File: src/rtl/cmp_lgez_pkg.sv
// Shared types and the LGEZ combining cell for the serial magnitude comparator.
// Codes: 10 X>Y, 01 X<Y, 11 equal and nonzero, 00 equal and zero (fold identity).
package cmp_lgez_pkg;

    localparam logic [1:0] LGEZ_GT   = 2'b10;
    localparam logic [1:0] LGEZ_LT   = 2'b01;
    localparam logic [1:0] LGEZ_EQ   = 2'b11;
    localparam logic [1:0] LGEZ_ZERO = 2'b00;

    typedef enum logic [1:0] {
        IDLE = 2'd0,
        BUSY = 2'd1,
        DONE = 2'd2
    } state_t;

    // l is the code of the lower bits, m = {mx, my} is the next higher bit pair.
    function automatic logic [1:0] lgez_cell(input logic [1:0] l, input logic [1:0] m);
        logic lx, ly, mx, my, rx, ry;
        lx = l[1];
        ly = l[0];
        mx = m[1];
        my = m[0];
        rx = (mx & ~my) | (mx & ~ly) | (~my & lx) | (mx & lx);
        ry = (~mx & ly) | (my & ly) | (my & ~lx) | (~mx & my);
        return {rx, ry};
    endfunction

endpackage

File: src/rtl/cmp_lgez_fold_stage.sv
// Combinational chain of LGEZ cells folding a bit slice, LSB first, into a running code.
// i_msb_swap exchanges X/Y on the top cell so two's-complement sign bits rank correctly.
module cmp_lgez_fold_stage
    import cmp_lgez_pkg::*;
#(
    parameter int P_BITS_PER_CYCLE = 2
) (
    input  logic [1:0]                  code_in,
    input  logic [P_BITS_PER_CYCLE-1:0] x_slice,
    input  logic [P_BITS_PER_CYCLE-1:0] y_slice,
    input  logic                        i_msb_swap,
    output logic [1:0]                  code_out
);

    logic [1:0] chain [P_BITS_PER_CYCLE+1];

    assign chain[0] = code_in;

    genvar gi;
    generate
        for (gi = 0; gi < P_BITS_PER_CYCLE; gi++) begin : g_cell
            logic [1:0] m_pair;
            if (gi == P_BITS_PER_CYCLE - 1) begin : g_top
                assign m_pair = i_msb_swap ? {y_slice[gi], x_slice[gi]}
                                           : {x_slice[gi], y_slice[gi]};
            end else begin : g_low
                assign m_pair = {x_slice[gi], y_slice[gi]};
            end
            assign chain[gi+1] = lgez_cell(chain[gi], m_pair);
        end
    endgenerate

    assign code_out = chain[P_BITS_PER_CYCLE];

endmodule

File: src/rtl/cmp_lgez_serial.sv
// Multi-cycle LGEZ magnitude comparator, P_BITS_PER_CYCLE bits per clock, LSB first.
// Define CMP_LGEZ_SIGNED_EN for a two's-complement compare; otherwise unsigned.
module cmp_lgez_serial
    import cmp_lgez_pkg::*;
#(
    parameter int P_WIDTH          = 8,
    parameter int P_BITS_PER_CYCLE = 2
) (
    input  logic               i_clk,
    input  logic               i_rst_n,
    input  logic               i_valid,
    output logic               o_ready,
    input  logic [P_WIDTH-1:0] iv_x,
    input  logic [P_WIDTH-1:0] iv_y,
    output logic               o_valid,
    input  logic               i_ready,
    output logic               o_Rx,
    output logic               o_Ry,
    output logic               o_busy
);

    localparam int N     = P_WIDTH / P_BITS_PER_CYCLE;
    localparam int CNT_W = (N > 1) ? $clog2(N) : 1;
    localparam logic [CNT_W-1:0] CNT_LAST = CNT_W'(N - 1);

    generate
        if (P_WIDTH < 2 || P_BITS_PER_CYCLE < 1 || P_BITS_PER_CYCLE > P_WIDTH ||
            (P_WIDTH % P_BITS_PER_CYCLE) != 0) begin : g_param_err
            $error("cmp_lgez_serial: P_WIDTH must be >= 2 and a multiple of P_BITS_PER_CYCLE");
        end
    endgenerate

    state_t             state_reg, state_next;
    logic [P_WIDTH-1:0] x_sh_reg, x_sh_next, y_sh_reg, y_sh_next;
    logic [P_WIDTH-1:0] x_shifted, y_shifted;
    logic [1:0]         code_reg, code_next, fold_code;
    logic [CNT_W-1:0]   cnt_reg, cnt_next;
    logic               last_fold, msb_swap;

    assign last_fold = (cnt_reg == CNT_LAST);

`ifdef CMP_LGEZ_SIGNED_EN
    // Only the slice holding the sign bit gets its top cell swapped.
    assign msb_swap = last_fold;
`else
    assign msb_swap = 1'b0;
`endif

    generate
        if (P_BITS_PER_CYCLE == P_WIDTH) begin : g_shift_all
            assign x_shifted = '0;
            assign y_shifted = '0;
        end else begin : g_shift
            assign x_shifted = {{P_BITS_PER_CYCLE{1'b0}}, x_sh_reg[P_WIDTH-1:P_BITS_PER_CYCLE]};
            assign y_shifted = {{P_BITS_PER_CYCLE{1'b0}}, y_sh_reg[P_WIDTH-1:P_BITS_PER_CYCLE]};
        end
    endgenerate

    cmp_lgez_fold_stage #(
        .P_BITS_PER_CYCLE(P_BITS_PER_CYCLE)
    ) u_fold (
        .code_in   (code_reg),
        .x_slice   (x_sh_reg[P_BITS_PER_CYCLE-1:0]),
        .y_slice   (y_sh_reg[P_BITS_PER_CYCLE-1:0]),
        .i_msb_swap(msb_swap),
        .code_out  (fold_code)
    );

    always_ff @(posedge i_clk or negedge i_rst_n) begin
        if (!i_rst_n) begin
            state_reg <= IDLE;
            x_sh_reg  <= '0;
            y_sh_reg  <= '0;
            code_reg  <= LGEZ_ZERO;
            cnt_reg   <= '0;
        end else begin
            state_reg <= state_next;
            x_sh_reg  <= x_sh_next;
            y_sh_reg  <= y_sh_next;
            code_reg  <= code_next;
            cnt_reg   <= cnt_next;
        end
    end

    always_comb begin
        state_next = state_reg;
        x_sh_next  = x_sh_reg;
        y_sh_next  = y_sh_reg;
        code_next  = code_reg;
        cnt_next   = cnt_reg;
        o_ready    = 1'b0;
        o_valid    = 1'b0;
        o_busy     = 1'b0;
        o_Rx       = 1'b0;
        o_Ry       = 1'b0;

        case (state_reg)
            IDLE: begin
                o_ready = 1'b1;
                if (i_valid) begin
                    x_sh_next  = iv_x;
                    y_sh_next  = iv_y;
                    code_next  = LGEZ_ZERO;
                    cnt_next   = '0;
                    state_next = BUSY;
                end
            end
            BUSY: begin
                o_busy    = 1'b1;
                x_sh_next = x_shifted;
                y_sh_next = y_shifted;
                code_next = fold_code;
                if (last_fold) begin
                    cnt_next   = '0;
                    state_next = DONE;
                end else begin
                    cnt_next = cnt_reg + CNT_W'(1);
                end
            end
            DONE: begin
                o_valid = 1'b1;
                o_ready = i_ready;
                o_Rx    = code_reg[1];
                o_Ry    = code_reg[0];
                // Result and new operands can both handshake on the same edge.
                if (i_ready) begin
                    if (i_valid) begin
                        x_sh_next  = iv_x;
                        y_sh_next  = iv_y;
                        code_next  = LGEZ_ZERO;
                        cnt_next   = '0;
                        state_next = BUSY;
                    end else begin
                        state_next = IDLE;
                    end
                end
            end
            default: state_next = IDLE;
        endcase
    end

endmodule

File: config.mk
export PLATFORM = ihp-sg13g2
export DESIGN_NAME = cmp_lgez_serial
export DESIGN_NICKNAME = d
export VERILOG_FILES = /design/src/rtl/cmp_lgez_pkg.sv /design/src/rtl/cmp_lgez_fold_stage.sv /design/src/rtl/cmp_lgez_serial.sv
export SDC_FILE = /design/constraint.sdc
export NUM_CORES = 1
export LEC_CHECK = 0
export BUFFER_PORTS_ARGS = -buffer_cell sg13g2_buf_2
export CORE_UTILIZATION = 55
export DETAILED_ROUTE_END_ITERATION = 7
export HOLD_SLACK_MARGIN = 0.08
export PLACE_DENSITY = 0.86
export SETUP_SLACK_MARGIN = 0.05
export SYNTH_ARGS = -nofsm -noshare
export SYNTH_HDL_FRONTEND = slang
export SYNTH_HIERARCHICAL = 1
export SYNTH_SLANG_ARGS = --single-unit
File: constraint.sdc
create_clock -name i_clk -period 1.1 [get_ports i_clk]
set_input_delay 0.11 -clock i_clk [delete_from_list [all_inputs] [get_ports i_clk]]
set_output_delay 0.11 -clock i_clk [all_outputs]
set_load 0.01 [all_outputs]
# After elaboration in Yosys (flattened, before gate mapping)
# Index checks and enable logic that the tools add are counted.
# Widths: inputs -> output; s select.
# word_totals
regBits	22
output_inout_bits	5
# op_classes
add_sub_neg	1
eq_ne	6
muxes	23
bitwise	36
n_reduce_logical	4
# ops
op	count
$pmux 8 s3	2
$mux 8	4
$pmux 2 s3	3
$and 1x1->1	16
$mux 2	8
$or 1x1->1	12
$not 1->1	8
$ne 2x2->1 const B	3
$mux 1	5
$eq 2x2->1 const B	2
$reduce_and 3->1	1
$reduce_bool 3->1	1
$add 2x1->2 const B	1
$eq 2x1->1 const B	1
$logic_not 2->1	1
$pmux 1 s2	1
$reduce_and 2->1	1

# Depth between registers and ports, before layout
# Gate-level depths: netlist of run 1.
# depth
ltp_word	11
ltp_mapped	6
ltp_nobuf	6

# Cells and area by module
# Netlist of run 1, hierarchy kept.
# by_module_without_submodules
mod	n_inst	cells_per_inst	area_each_um2
cmp_lgez_serial	1	86	1994.0
cmp_lgez_fold_stage	1	16	179.6

# Worst setup path before layout of run 1
# No wires, ideal clock.
# synth_timing
path_type	register -> register
startpoint	register state_reg[0]
endpoint	register x_sh_reg[0]
setup_ns	0.122
arrival_time_ns	0.729
required_time_ns	0.978
setup_slack_ns	0.249
stages_incl_launch_ff	5
n_path_buf	1
synth_period_minus_slack_ns	0.851
path_cell_list	dfrbpq_1 > nand2b_1 > a21oi_1 > buf_8 > mux2_1
# synth_between
elab_chain_len	3
elab_cells_between_ends	7
cone_classes	eq/ne: 3; mux: 1; reduce/logical: 3
# synth_rtl
element	line	rtl
start, declared	cmp_lgez_serial.sv:33	state_t state_reg, state_next;
start signal, assigned	cmp_lgez_serial.sv:77	state_reg <= state_next;
$eq 2x2->1, or another cell as far along	cmp_lgez_serial.sv:97	case (state_reg)
$ne 2x2->1 (no line) / $reduce_bool 3->1 (equally long branches)	-	
$reduce_and 2->1 (no line)	-	
end signal, assigned	cmp_lgez_serial.sv:78	x_sh_reg <= x_sh_next;
end, declared	cmp_lgez_serial.sv:34	logic [P_WIDTH-1:0] x_sh_reg, x_sh_next, y_sh_reg, y_sh_next;
# Several ways; a longest one is shown, not always the timed one.
# A chain may end at the register's enable or synchronous reset.

# Worst setup path after layout of run 1
# layout_timing
startpoint	register state_reg[0]
endpoint	register cnt_reg[1]
# layout_between
elab_chain_len	3
elab_cells_between_ends	7
cone_classes	eq/ne: 3; mux: 1; reduce/logical: 3
# layout_rtl
element	line	rtl
$eq 2x2->1, or another cell as far along	cmp_lgez_serial.sv:97	
$ne 2x2->1 (no line) / $reduce_bool 3->1 (equally long branches)	-	
$reduce_and 2->1 (no line)	-	
end signal, assigned	cmp_lgez_serial.sv:81	cnt_reg <= cnt_next;
end, declared	cmp_lgez_serial.sv:37	logic [CNT_W-1:0] cnt_reg, cnt_next;
# Several ways; a longest one is shown, not always the timed one.

==> impl_results.md, run 1 <==
- Syn_area_per_cell: 21.3 sq um
- Distinct cells, synth: 19
- Via count: 832
- Num CTS Buffers: 5
- Yosys reg bits: 22
- Worst r2r src: state_reg[0]
- Setup Viol. Count Final: 0
- Commonest non-fill, non-tap cells in the layout: buf_2 (32), dfrbpq_1 (22), mux2_1 (20), mux2_2 (10)
- Post-CTS Setup Repair Bufs: 0
- Net Switching: 0.862 mW
- N_diodes: 0
- WHS: 109 ps
- Max_slew headroom: 91.4%
- PortBufs: 24
- Hold WC Path Type: in2reg
- Fraction of layout cells with a size suffix above 1: 32.9%
- Post-DR vias/cell: 5.94
- Achievable Freq: 1030 MHz
- Commonest non-fill, non-tap cell in the layout: buf_2
- R2R depth: 5
- Hold path startpoint: i_valid
- Mapped Cells: 102
- Fin cells: 140
- GR peak layer: Metal2
- RSZ-0062 raised after global routing: no
- Largest family of logic cells by synthesized area: multiplexers
- Final Wtd Congestion: 0.496
- XOR/XNOR Fraction of Synth Area: 0%
- Simple-gate area share of the yosys netlist: 8.93%
- Remaining Overflow, GRT: 0
- Post-Layout Inst Area: 0.00243 sq mm
- Critical path launch point type: register
- Metal4 usage: 0%
- Nets: 160
- Worst-path clk slew: 60 ps
- TNS Setup: 0 ps
- Final hold vios: 0
- Antenna viol nets, final: 0
- Sequential-to-total area share from yosys stat: 49.6%
- DP Worst Slack: 85.5 ps
- Total Power: 3.37 mW
- Core Region: 0.00377 sq mm
- H-tree levels: 2
- Req. time, crit path: 1180 ps
- Initial Util: 57.6%
- Die area: 0.00958 sq mm
- Yosys warnings: 4
- Pwr per Cell Area: 1390 mW/mm^2
- CTS tree: done
- Internal power: 2.50 mW
- DP Area: 0.00235 sq mm
- Final wirelength: 3480 um
- Worst IR Drop VDD: 10900 uV
- Initial antenna violation count: 0
- Rows: 16
- Worst-margin pin slew: 216 ps
- CTS max path bufs: 2
- DR DRC count: 0
- GRT Resource Usage Total: 5.62%
- Final core occ: 64.3%
- Layout area overhead: 11.6%
- Final worst slack: 127 ps
- GR Util Metal2: 14.9%
- Max-fanout violation count: 0
- R2R Path End: cnt_reg[1]
- Synth Cell Area: 0.00217 sq mm
- Slew Limit Fails: 0
- First-pass GRT wire length: 5570 um
- Die height: 97.9 um
- Largest net degree at the start of global routing: 9
- Clock Skew: 2.74 ps
- Hold path endpoint: state_reg[0]
- Mux share of post-synthesis cell area: 25.9%
- Tcrit/Tclk final: 88.4%
- WL/cell: 24.8 um
- CP Max Fanout: 8
- WP data arrival: 1060 ps
- N_taps: 0
- Dpl hpwl: 2780 um
- Leak pwr: 96.9 nW
- Clock power share: 7.6%
- Minimum clock period: 973 ps
- Clock sink total: 22
- # IOs: 25
- Status: completed
- Die extent in x: 97.9 um
- Reg-to-reg slack, setup: 130 ps
- Share of power burned in registers: 53.6%
- Net Sw Frac: 25.6%
- Metal3 Usage GRT: 8.39%
- Clock latency on the worst-skew pair: 200 ps
- Number of global-route vias before repair: 861
- CP Capture Type: register
- Combinational Power Share: 38.8%
- Initial drt markers: 39
- Root cell of the clock tree: buf_2
- Setup Crit Path Kind: reg2reg
- Compound-cell area share of the yosys netlist: 7.93%
- Maxcap violations: 0
- Hold Path Cell Cnt: 2
- Post-Place Cells: 132
- Pre-antenna DRT Iters: 4
final cells by class:
cell class / count / area (sq um)
sequential: 22 / 1080
fill: 200 / 1350
tie: 2 / 14.5
timing repair buffer: 34 / 305
clock buffer: 5 / 45.4
clock inverter: 2 / 10.9
inverter: 7 / 43.5
multi-input combinational: 68 / 929
cells by family after synthesis:
logic type             after synthesis
and+or+nand+nor                     22
AOI/OAI and AO/OA                   16
buffers and inverters               11
DFF                                 22
other                                1
muxes                               30
cell usage after synthesis:
cell	instances	area, sq um
buf_8	3	70.8
inv_1	4	21.8
nand2_1	2	14.5
tielo	1	7.26
nor2_1	4	29.0
dfrbpq_1	22	1080
inv_2	3	21.8
a21oi_1	4	36.3
a221oi_1	3	43.5
nand3_1	1	9.07
buf_16	1	45.4
mux2_2	10	200
o21ai_1	6	54.4
and2_1	6	54.4
nor2b_1	5	45.4
nand2b_1	3	27.2
a21o_1	3	38.1
mux2_1	20	363
nand2b_2	1	14.5
timing repair:
item	CTS	global route
hold buffers	0	1
resized for setup	0	1
endpoints found under the setup margin	0	8
hold endpoints to repair	0	2
power by group through the flow:
stage               sequential (mW)  combinational (mW)  clock, mW
floorplan                      1.76                1.25          0
global placement               1.80                1.23          0
detailed placement             1.82                1.30          0
CTS                            1.80                1.30      0.265
global route                   1.84                1.42      0.304
finish                         1.80                1.31      0.257
routing by layer:
metal / vias to the layer above / wire [um]
Metal5: - / 0
Metal4: 0 / 36
Metal3: 10 / 1470
Metal2: 379 / 1970
Metal1: 443 / -
worst max path at each step:
stage,endpoint,start
6_report,cnt_reg[1],state_reg[0]
4_1_cts,y_sh_reg[7],state_reg[0]
5_1_grt,cnt_reg[0],state_reg[0]
3_5_place_dp,y_sh_reg[5],state_reg[0]
2_1_floorplan,x_sh_reg[0],state_reg[0]
3_3_place_gp,x_sh_reg[6],state_reg[0]
worst max-delay path, cell delays in order (launching register included):
cell and delay (ps):
dfrbpq_1 230, nand2b_1 100, a21oi_1 130, buf_2 180, buf_1 140, o21ai_1 70
Note: power is estimated with default switching activity, not from simulation.
==> inputs of run 2 (changes only) <==
--- a/config.mk
+++ b/config.mk
@@ -6,11 +6,12 @@
 export NUM_CORES = 1
 export LEC_CHECK = 0
 export BUFFER_PORTS_ARGS = -buffer_cell sg13g2_buf_2
-export CORE_UTILIZATION = 55
+export CORE_UTILIZATION = 25
 export DETAILED_ROUTE_END_ITERATION = 7
 export HOLD_SLACK_MARGIN = 0.08
-export PLACE_DENSITY = 0.86
+export PLACE_DENSITY = 0.47
 export SETUP_SLACK_MARGIN = 0.05
+export SKIP_LAST_GASP = 1
 export SYNTH_ARGS = -nofsm -noshare
 export SYNTH_HDL_FRONTEND = slang
 export SYNTH_HIERARCHICAL = 1
==> constraint.sdc (replaced) <==
create_clock -name i_clk -period 0.9 [get_ports i_clk]
set_input_delay 0.09 -clock i_clk [delete_from_list [all_inputs] [get_ports i_clk]]
set_output_delay 0.09 -clock i_clk [all_outputs]
set_load 0.01 [all_outputs]
==> impl_results.md, run 2 (same netlist as run 1, synthesis figures left out) <==
- Initial Util: 25.9% (-32 points)
- Final core occ: 31.1% (-33 points)
- CP Max Fanout: 3 (-5)
- Pwr per Cell Area: 1740 mW/mm^2 (+25%)
- Via count: 841 (+1.1%)
- N_diodes: 0 (unchanged)
- Reg-to-reg slack, setup: 30 ps (-100 ps)
- Initial antenna violation count: 0 (unchanged)
- Commonest non-fill, non-tap cell in the layout: buf_2
- Core Region: 0.00840 sq mm (+120%)
- Clock power share: 9.1% (+1.5 points)
- Max-fanout violation count: 0 (unchanged)
- Clock latency on the worst-skew pair: 190 ps (about the same)
- Die height: 128 um (+31%)
- Final Wtd Congestion: 0.470 (-5.3%)
- Number of global-route vias before repair: 922 (+7.1%)
- Nets: 171 (+6.9%)
- Critical path launch point type: register
- Final wirelength: 3660 um (+5.2%)
- Post-DR vias/cell: 5.57 (-6.3%)
- Remaining Overflow, GRT: 0 (unchanged)
- Leak pwr: 375 nW (+290%)
- Setup Crit Path Kind: reg2reg
- # IOs: 25 (unchanged)
- Combinational Power Share: 42.9% (+4.1 points)
- WP data arrival: 940 ps (-120 ps)
- Worst-margin pin slew: 153 ps (-63.1 ps)
- DR DRC count: 0 (unchanged)
- PortBufs: 24 (unchanged)
- Achievable Freq: 1150 MHz (+11%)
- Pre-antenna DRT Iters: 4 (unchanged)
- Hold WC Path Type: in2reg
- Slew Limit Fails: 0 (unchanged)
- CP Capture Type: register
- Tcrit/Tclk final: 97.0% (+8.5 points)
- Worst-path clk slew: 40 ps (-20 ps)
- Worst IR Drop VDD: 6640 uV (-39%)
- Clock sink total: 22 (unchanged)
- Num CTS Buffers: 5 (unchanged)
- Dpl hpwl: 2840 um (+2.2%)
- Fraction of layout cells with a size suffix above 1: 37.7% (+4.9 points)
- Max_slew headroom: 93.9% (+2.5 points)
- Clock Skew: 1.03 ps (-1.71 ps)
- Antenna viol nets, final: 0 (unchanged)
- Die extent in x: 128 um (+31%)
- Share of power burned in registers: 48.0% (-5.6 points)
- RSZ-0062 raised after global routing: yes
- Final hold vios: 0 (unchanged)
- Root cell of the clock tree: buf_4
- Die area: 0.0164 sq mm (+72%)
- Maxcap violations: 0 (unchanged)
- Minimum clock period: 873 ps (-100 ps)
- Net Sw Frac: 24.4% (-1.2 points)
- Layout area overhead: 20.4%
- Req. time, crit path: 970 ps (-210 ps)
- Commonest non-fill, non-tap cells in the layout: buf_2 (28), mux2_1 (20), dfrbpq_1 (19), buf_1 (12), mux2_2 (10)
- Initial drt markers: 36 (-7.7%)
- Setup Viol. Count Final: 0 (unchanged)
- TNS Setup: 0 ps (unchanged)
- CTS max path bufs: 2 (unchanged)
- Rows: 24 (+8)
- N_taps: 0 (unchanged)
- Status: completed
- GRT Resource Usage Total: 3.24% (-2.4 points)
- Largest net degree at the start of global routing: 9 (unchanged)
- Net Switching: 1.11 mW (+29%)
- WL/cell: 24.2 um (-2.5%)
- H-tree levels: 2 (unchanged)
- Internal power: 3.44 mW (+38%)
- CTS tree: done
- First-pass GRT wire length: 5560 um (-0.25%)
==> run 2: cell count changes in the layout (fill, tap and decap cells not counted), sizes merged <==
cell and delta:
buf +12, dlygate4sd3 -1
==> run 2: final timing paths <==
kind,startpoint,endpoint,cells after the start
max in group asynchronous,i_rst_n,y_sh_reg[5],2
setup / recovery,x_sh_reg[1],code_reg[1],6
min in group asynchronous,i_rst_n,cnt_reg[1],1
hold / removal,i_valid,state_reg[0],2
hold reg to reg,y_sh_reg[4],y_sh_reg[4],1
setup reg to reg,x_sh_reg[1],code_reg[1],6
==> run 2: critical path, stage by stage (launching register included) <==
cell	delay, ps
dfrbpq_2	190
mux2_2	150
buf_1	90
a221oi_1	170
a221oi_1	70
nand2_1	50
o21ai_1	50
==> run 2: power groups by stage <==
stage               clock network (mW)  registers, mW  logic [mW]
finish                           0.416           2.19        1.95
global route                     0.465           2.24        2.13
CTS                              0.433           2.19        1.86
detailed placement                   0           2.20        1.75
global placement                     0           2.19        1.70
floorplan                            0           2.15        1.53
==> run 2: stage by stage <==
stage	area (sq um)	setup slack, ps	instances	hold WS [ps]	power [mW]
finish	2620	27.2	151	107	4.56
CTS	2560	21.8	145	95.9	4.48
global route	2620	-21.8	151	100	4.83
global placement	2420	48.8	134	301	3.89
floorplan	2190	77.7	103	187	3.68
detailed placement	2420	30.3	134	300	3.95
==> run 2: area by class of cell <==
type,instances,area [sq um]
fillers,568,5790
flip-flops and latches,22,1080
clock inverters,2,10.9
multi-input cells,68,938
clock buffers,5,72.6
repair buffers,45,450
tie cells,2,14.5
inverters,7,47.2
==> run 2: repair_timing <==
action / CTS / global route
gates resized for setup: 6 / 2
endpoints found under the hold margin: 0 / 0
setup endpoints to repair: 13 / 22
setup buffers: 4 / 6
hold buffers: 0 / 0
pin swaps: 2 / 3
==> run 2: layer usage <==
| layer | routed length, um | vias to the layer above | global-route usage, % |
|---|---|---|---|
| Metal5 | 0 | - | 0 |
| Metal4 | 14 | 0 | 0 |
| Metal3 | 1520 | 7 | 5.00 |
| Metal2 | 2120 | 368 | 8.35 |
| Metal1 | - | 466 | - |
==> inputs of run 3 (changes only) <==
--- a/config.mk
+++ b/config.mk
@@ -5,6 +5,7 @@
 export SDC_FILE = /design/constraint.sdc
 export NUM_CORES = 1
 export LEC_CHECK = 0
+export ABC_AREA = 1
 export BUFFER_PORTS_ARGS = -buffer_cell sg13g2_buf_2
 export CORE_UTILIZATION = 25
 export DETAILED_ROUTE_END_ITERATION = 7
==> impl_results.md, run 3 <==
- TNS Setup: 0 ps (unchanged)
- Initial drt markers: 32 (-11%)
- Antenna viol nets, final: 0 (unchanged)
- Remaining Overflow, GRT: 0 (unchanged)
- Num CTS Buffers: 5 (unchanged)
- Yosys warnings: 4 (unchanged)
- Clock latency on the worst-skew pair: 190 ps (about the same)
- Fraction of layout cells with a size suffix above 1: 35.4% (-2.4 points)
- CP Capture Type: output port
- Req. time, crit path: 810 ps (-160 ps)
- Core Region: 0.00912 sq mm (+8.5%)
- Worst-margin pin slew: 152 ps (-1.05 ps)
- Largest net degree at the start of global routing: 9 (unchanged)
- Via count: 1172 (+39%)
- RSZ-0062 raised after global routing: yes
- Initial antenna violation count: 0 (unchanged)
- N_diodes: 0 (unchanged)
- Die area: 0.0175 sq mm (+6.2%)
- Worst-path clk slew: 40 ps (about the same)
- Setup Crit Path Kind: reg2out
- Post-Place Cells: 222 (+66%)
- WP data arrival: 810 ps (-130 ps)
- Slew Limit Fails: 0 (unchanged)
- CP cell instances: buf_2 -> nor2_2 -> buf_2 -> buf_8 -> buf_16 -> buf_16
- CP Max Fanout: 6 (+3)
- Worst path slowest cell: dfrbpq_2
- Layout fillers: 619 (+9.0%)
- Root cell of the clock tree: buf_4
- Layout area overhead: 31.7%
- Leak pwr: 390 nW (+3.9%)
- Die height: 132 um (+3.0%)
- # IOs: 25 (unchanged)
- Final hold vios: 0 (unchanged)
- H-tree levels: 2 (unchanged)
- WL/cell: 18.2 um (-25%)
- Final worst slack: 3.18 ps (-24.1 ps)
- Clock Skew: 1.84 ps (+0.804 ps)
- Rows: 25 (+4.2%)
- Max_slew headroom: 93.9% (about the same)
- Max-fanout violation count: 0 (unchanged)
- Pre-antenna DRT Iters: 3 (-1)
- Worst IR Drop VDD: 27900 uV (+320%)
- First-pass GRT wire length: 7010 um (+26%)
- Pwr per Cell Area: 1620 mW/mm^2 (-6.9%)
- Nets: 263 (+54%)
- Mapped Cells: 184 (+80%)
- Yosys reg bits: 22 (unchanged)
- GRT Resource Usage Total: 3.63% (+0.39 points)
- Initial Util: 25.9% (about the same)
- Syn_area_per_cell: 12.8 sq um (-40%)
- N_taps: 0 (unchanged)
- DR DRC count: 0 (unchanged)
- Die extent in x: 132 um (+3.0%)
- Hold WC Path Type: in2async
- Post-synth top area share: 45.7% (-3.9 points)
- Tcrit/Tclk final: 99.6% (+2.7 points)
- Commonest cells post-synth: nand2_1 (102), dfrbpq_1 (22), inv_1 (9)
- Yosys top cell by area: dfrbpq_1
- Setup Viol. Count Final: 0 (unchanged)
- Final core occ: 34.1% (+2.9 points)
- CTS max path bufs: 2 (unchanged)
- Status: completed
- Sequential-to-total area share from yosys stat: 45.7% (-3.9 points)
- Final Wtd Congestion: 0.479 (+1.9%)
- Final wirelength: 4430 um (+21%)
- Fin cells: 243 (+61%)
- Dpl hpwl: 3450 um (+21%)
- Hold_buf cts: 0 (unchanged)
- Post-DR vias/cell: 4.82 (-13%)
- Top post-synthesis cells by area: dfrbpq_1 (46%), nand2_1 (31%), nand2_2 (3.7%)
- Commonest non-fill, non-tap cells in the layout: nand2_1 (87), buf_2 (32), nand2_2 (23), dfrbpq_1 (16), buf_1 (16)
- Commonest non-fill, non-tap cell in the layout: nand2_1
- Critical path launch point type: register
- Distinct cells, synth: 21 (+2)
- Synth Cell Area: 0.00236 sq mm (+8.5%)
- DP Worst Slack: 19.7 ps (-10.7 ps)
- Achievable Freq: 1120 MHz (-2.7%)
- PortBufs: 24 (unchanged)
- WHS: 123 ps (+16.3 ps)
- Synth Flop Type: dfrbpq_1
- Crit-path max cell delay: 200 ps (about the same)
- Number of global-route vias before repair: 1225 (+33%)
- CTS tree: done
- Minimum clock period: 897 ps (+24.1 ps)
- Top-count cell post-synth: nand2_1
- Maxcap violations: 0 (unchanged)
- Clock sink total: 22 (unchanged)
-- run 3: cell types whose count changed in the layout (fill, tap and decap cells not counted), sizes merged, moves of 4 or more --
cell | previous run | this run
mux2 | 30 | 0
o21ai | 6 | 2
nand2 | 2 | 110
inv | 9 | 14
and2 | 6 | 2
buf | 50 | 61
nor2 | 4 | 9
-- run 3: cell type report --
cell class / instances / area (sq um) / share of cell area [%]
clock buffers: 5 / 72.6 / 2.34
clock inverters: 2 / 10.9 / 0.350
inverters: 12 / 78.0 / 2.51
multi-input cells: 143 / 1200 / 38.8
flip-flops and latches: 22 / 1090 / 35.0
tie cells: 3 / 21.8 / 0.701
repair buffers: 56 / 630 / 20.3
-- run 3: worst max-delay path: cells and delay by family (launching register included) --
kind	cells	cell delay [ps]
buf+inv	5	380
flops	1	200
simple gates	1	50
-- run 3: kinds of logic (layout without fill, tap and decap cells) --
family | after synthesis | in the layout | synth area share (%)
AND/OR/NAND/NOR | 136 | 136 | 44.8
other | 1 | 3 | 0.308
AO/OA/AOI/OAI | 7 | 7 | 2.69
buffers and inverters | 18 | 75 | 6.46
flip-flops | 22 | 22 | 45.7
-- run 3: layer usage --
metal	wire length, um	vias to the layer above	share of wire (%)	GRT usage, %
Metal1	-	685	-	-
Metal2	2500	487	56	8.59
Metal4	0	0	0	0
Metal3	1930	0	44	6.22
Metal5	0	-	0	0
-- run 3: worst paths after layout --
kind                              startpoint     endpoint  slack, ps  cells past startpoint
worst min-delay path                 i_rst_n  y_sh_reg[5]        120                      1
worst max register to register  state_reg[1]  x_sh_reg[2]         30                      8
max in group asynchronous            i_rst_n  x_sh_reg[5]        550                      2
worst max-delay path            state_reg[1]       o_busy          3                      6
min in group i_clk                   iv_x[7]  x_sh_reg[7]        130                      4
worst min register to register   y_sh_reg[3]  y_sh_reg[3]        300                      2
-- run 3: power breakdown --
group	switching, mW	internal, mW
combinational	1.18	1.24
sequential	0.185	2.00
clock	0.213	0.211
total	1.58	3.45
-- run 3: metrics by stage --
stage                     power (mW)  instance area [sq um]
after floorplan                 3.39                   2370
after global placement          3.95                   2690
after detailed placement        3.94                   2690
after CTS                       4.75                   2940
after global routing            5.41                   3110
final                           5.03                   3110
-- run 3: timing repair --
item                                    CTS  global route
setup buffers                             7             7
gates resized for setup                  26            17
endpoints found under the setup margin   24            27
pin swaps                                 3             5
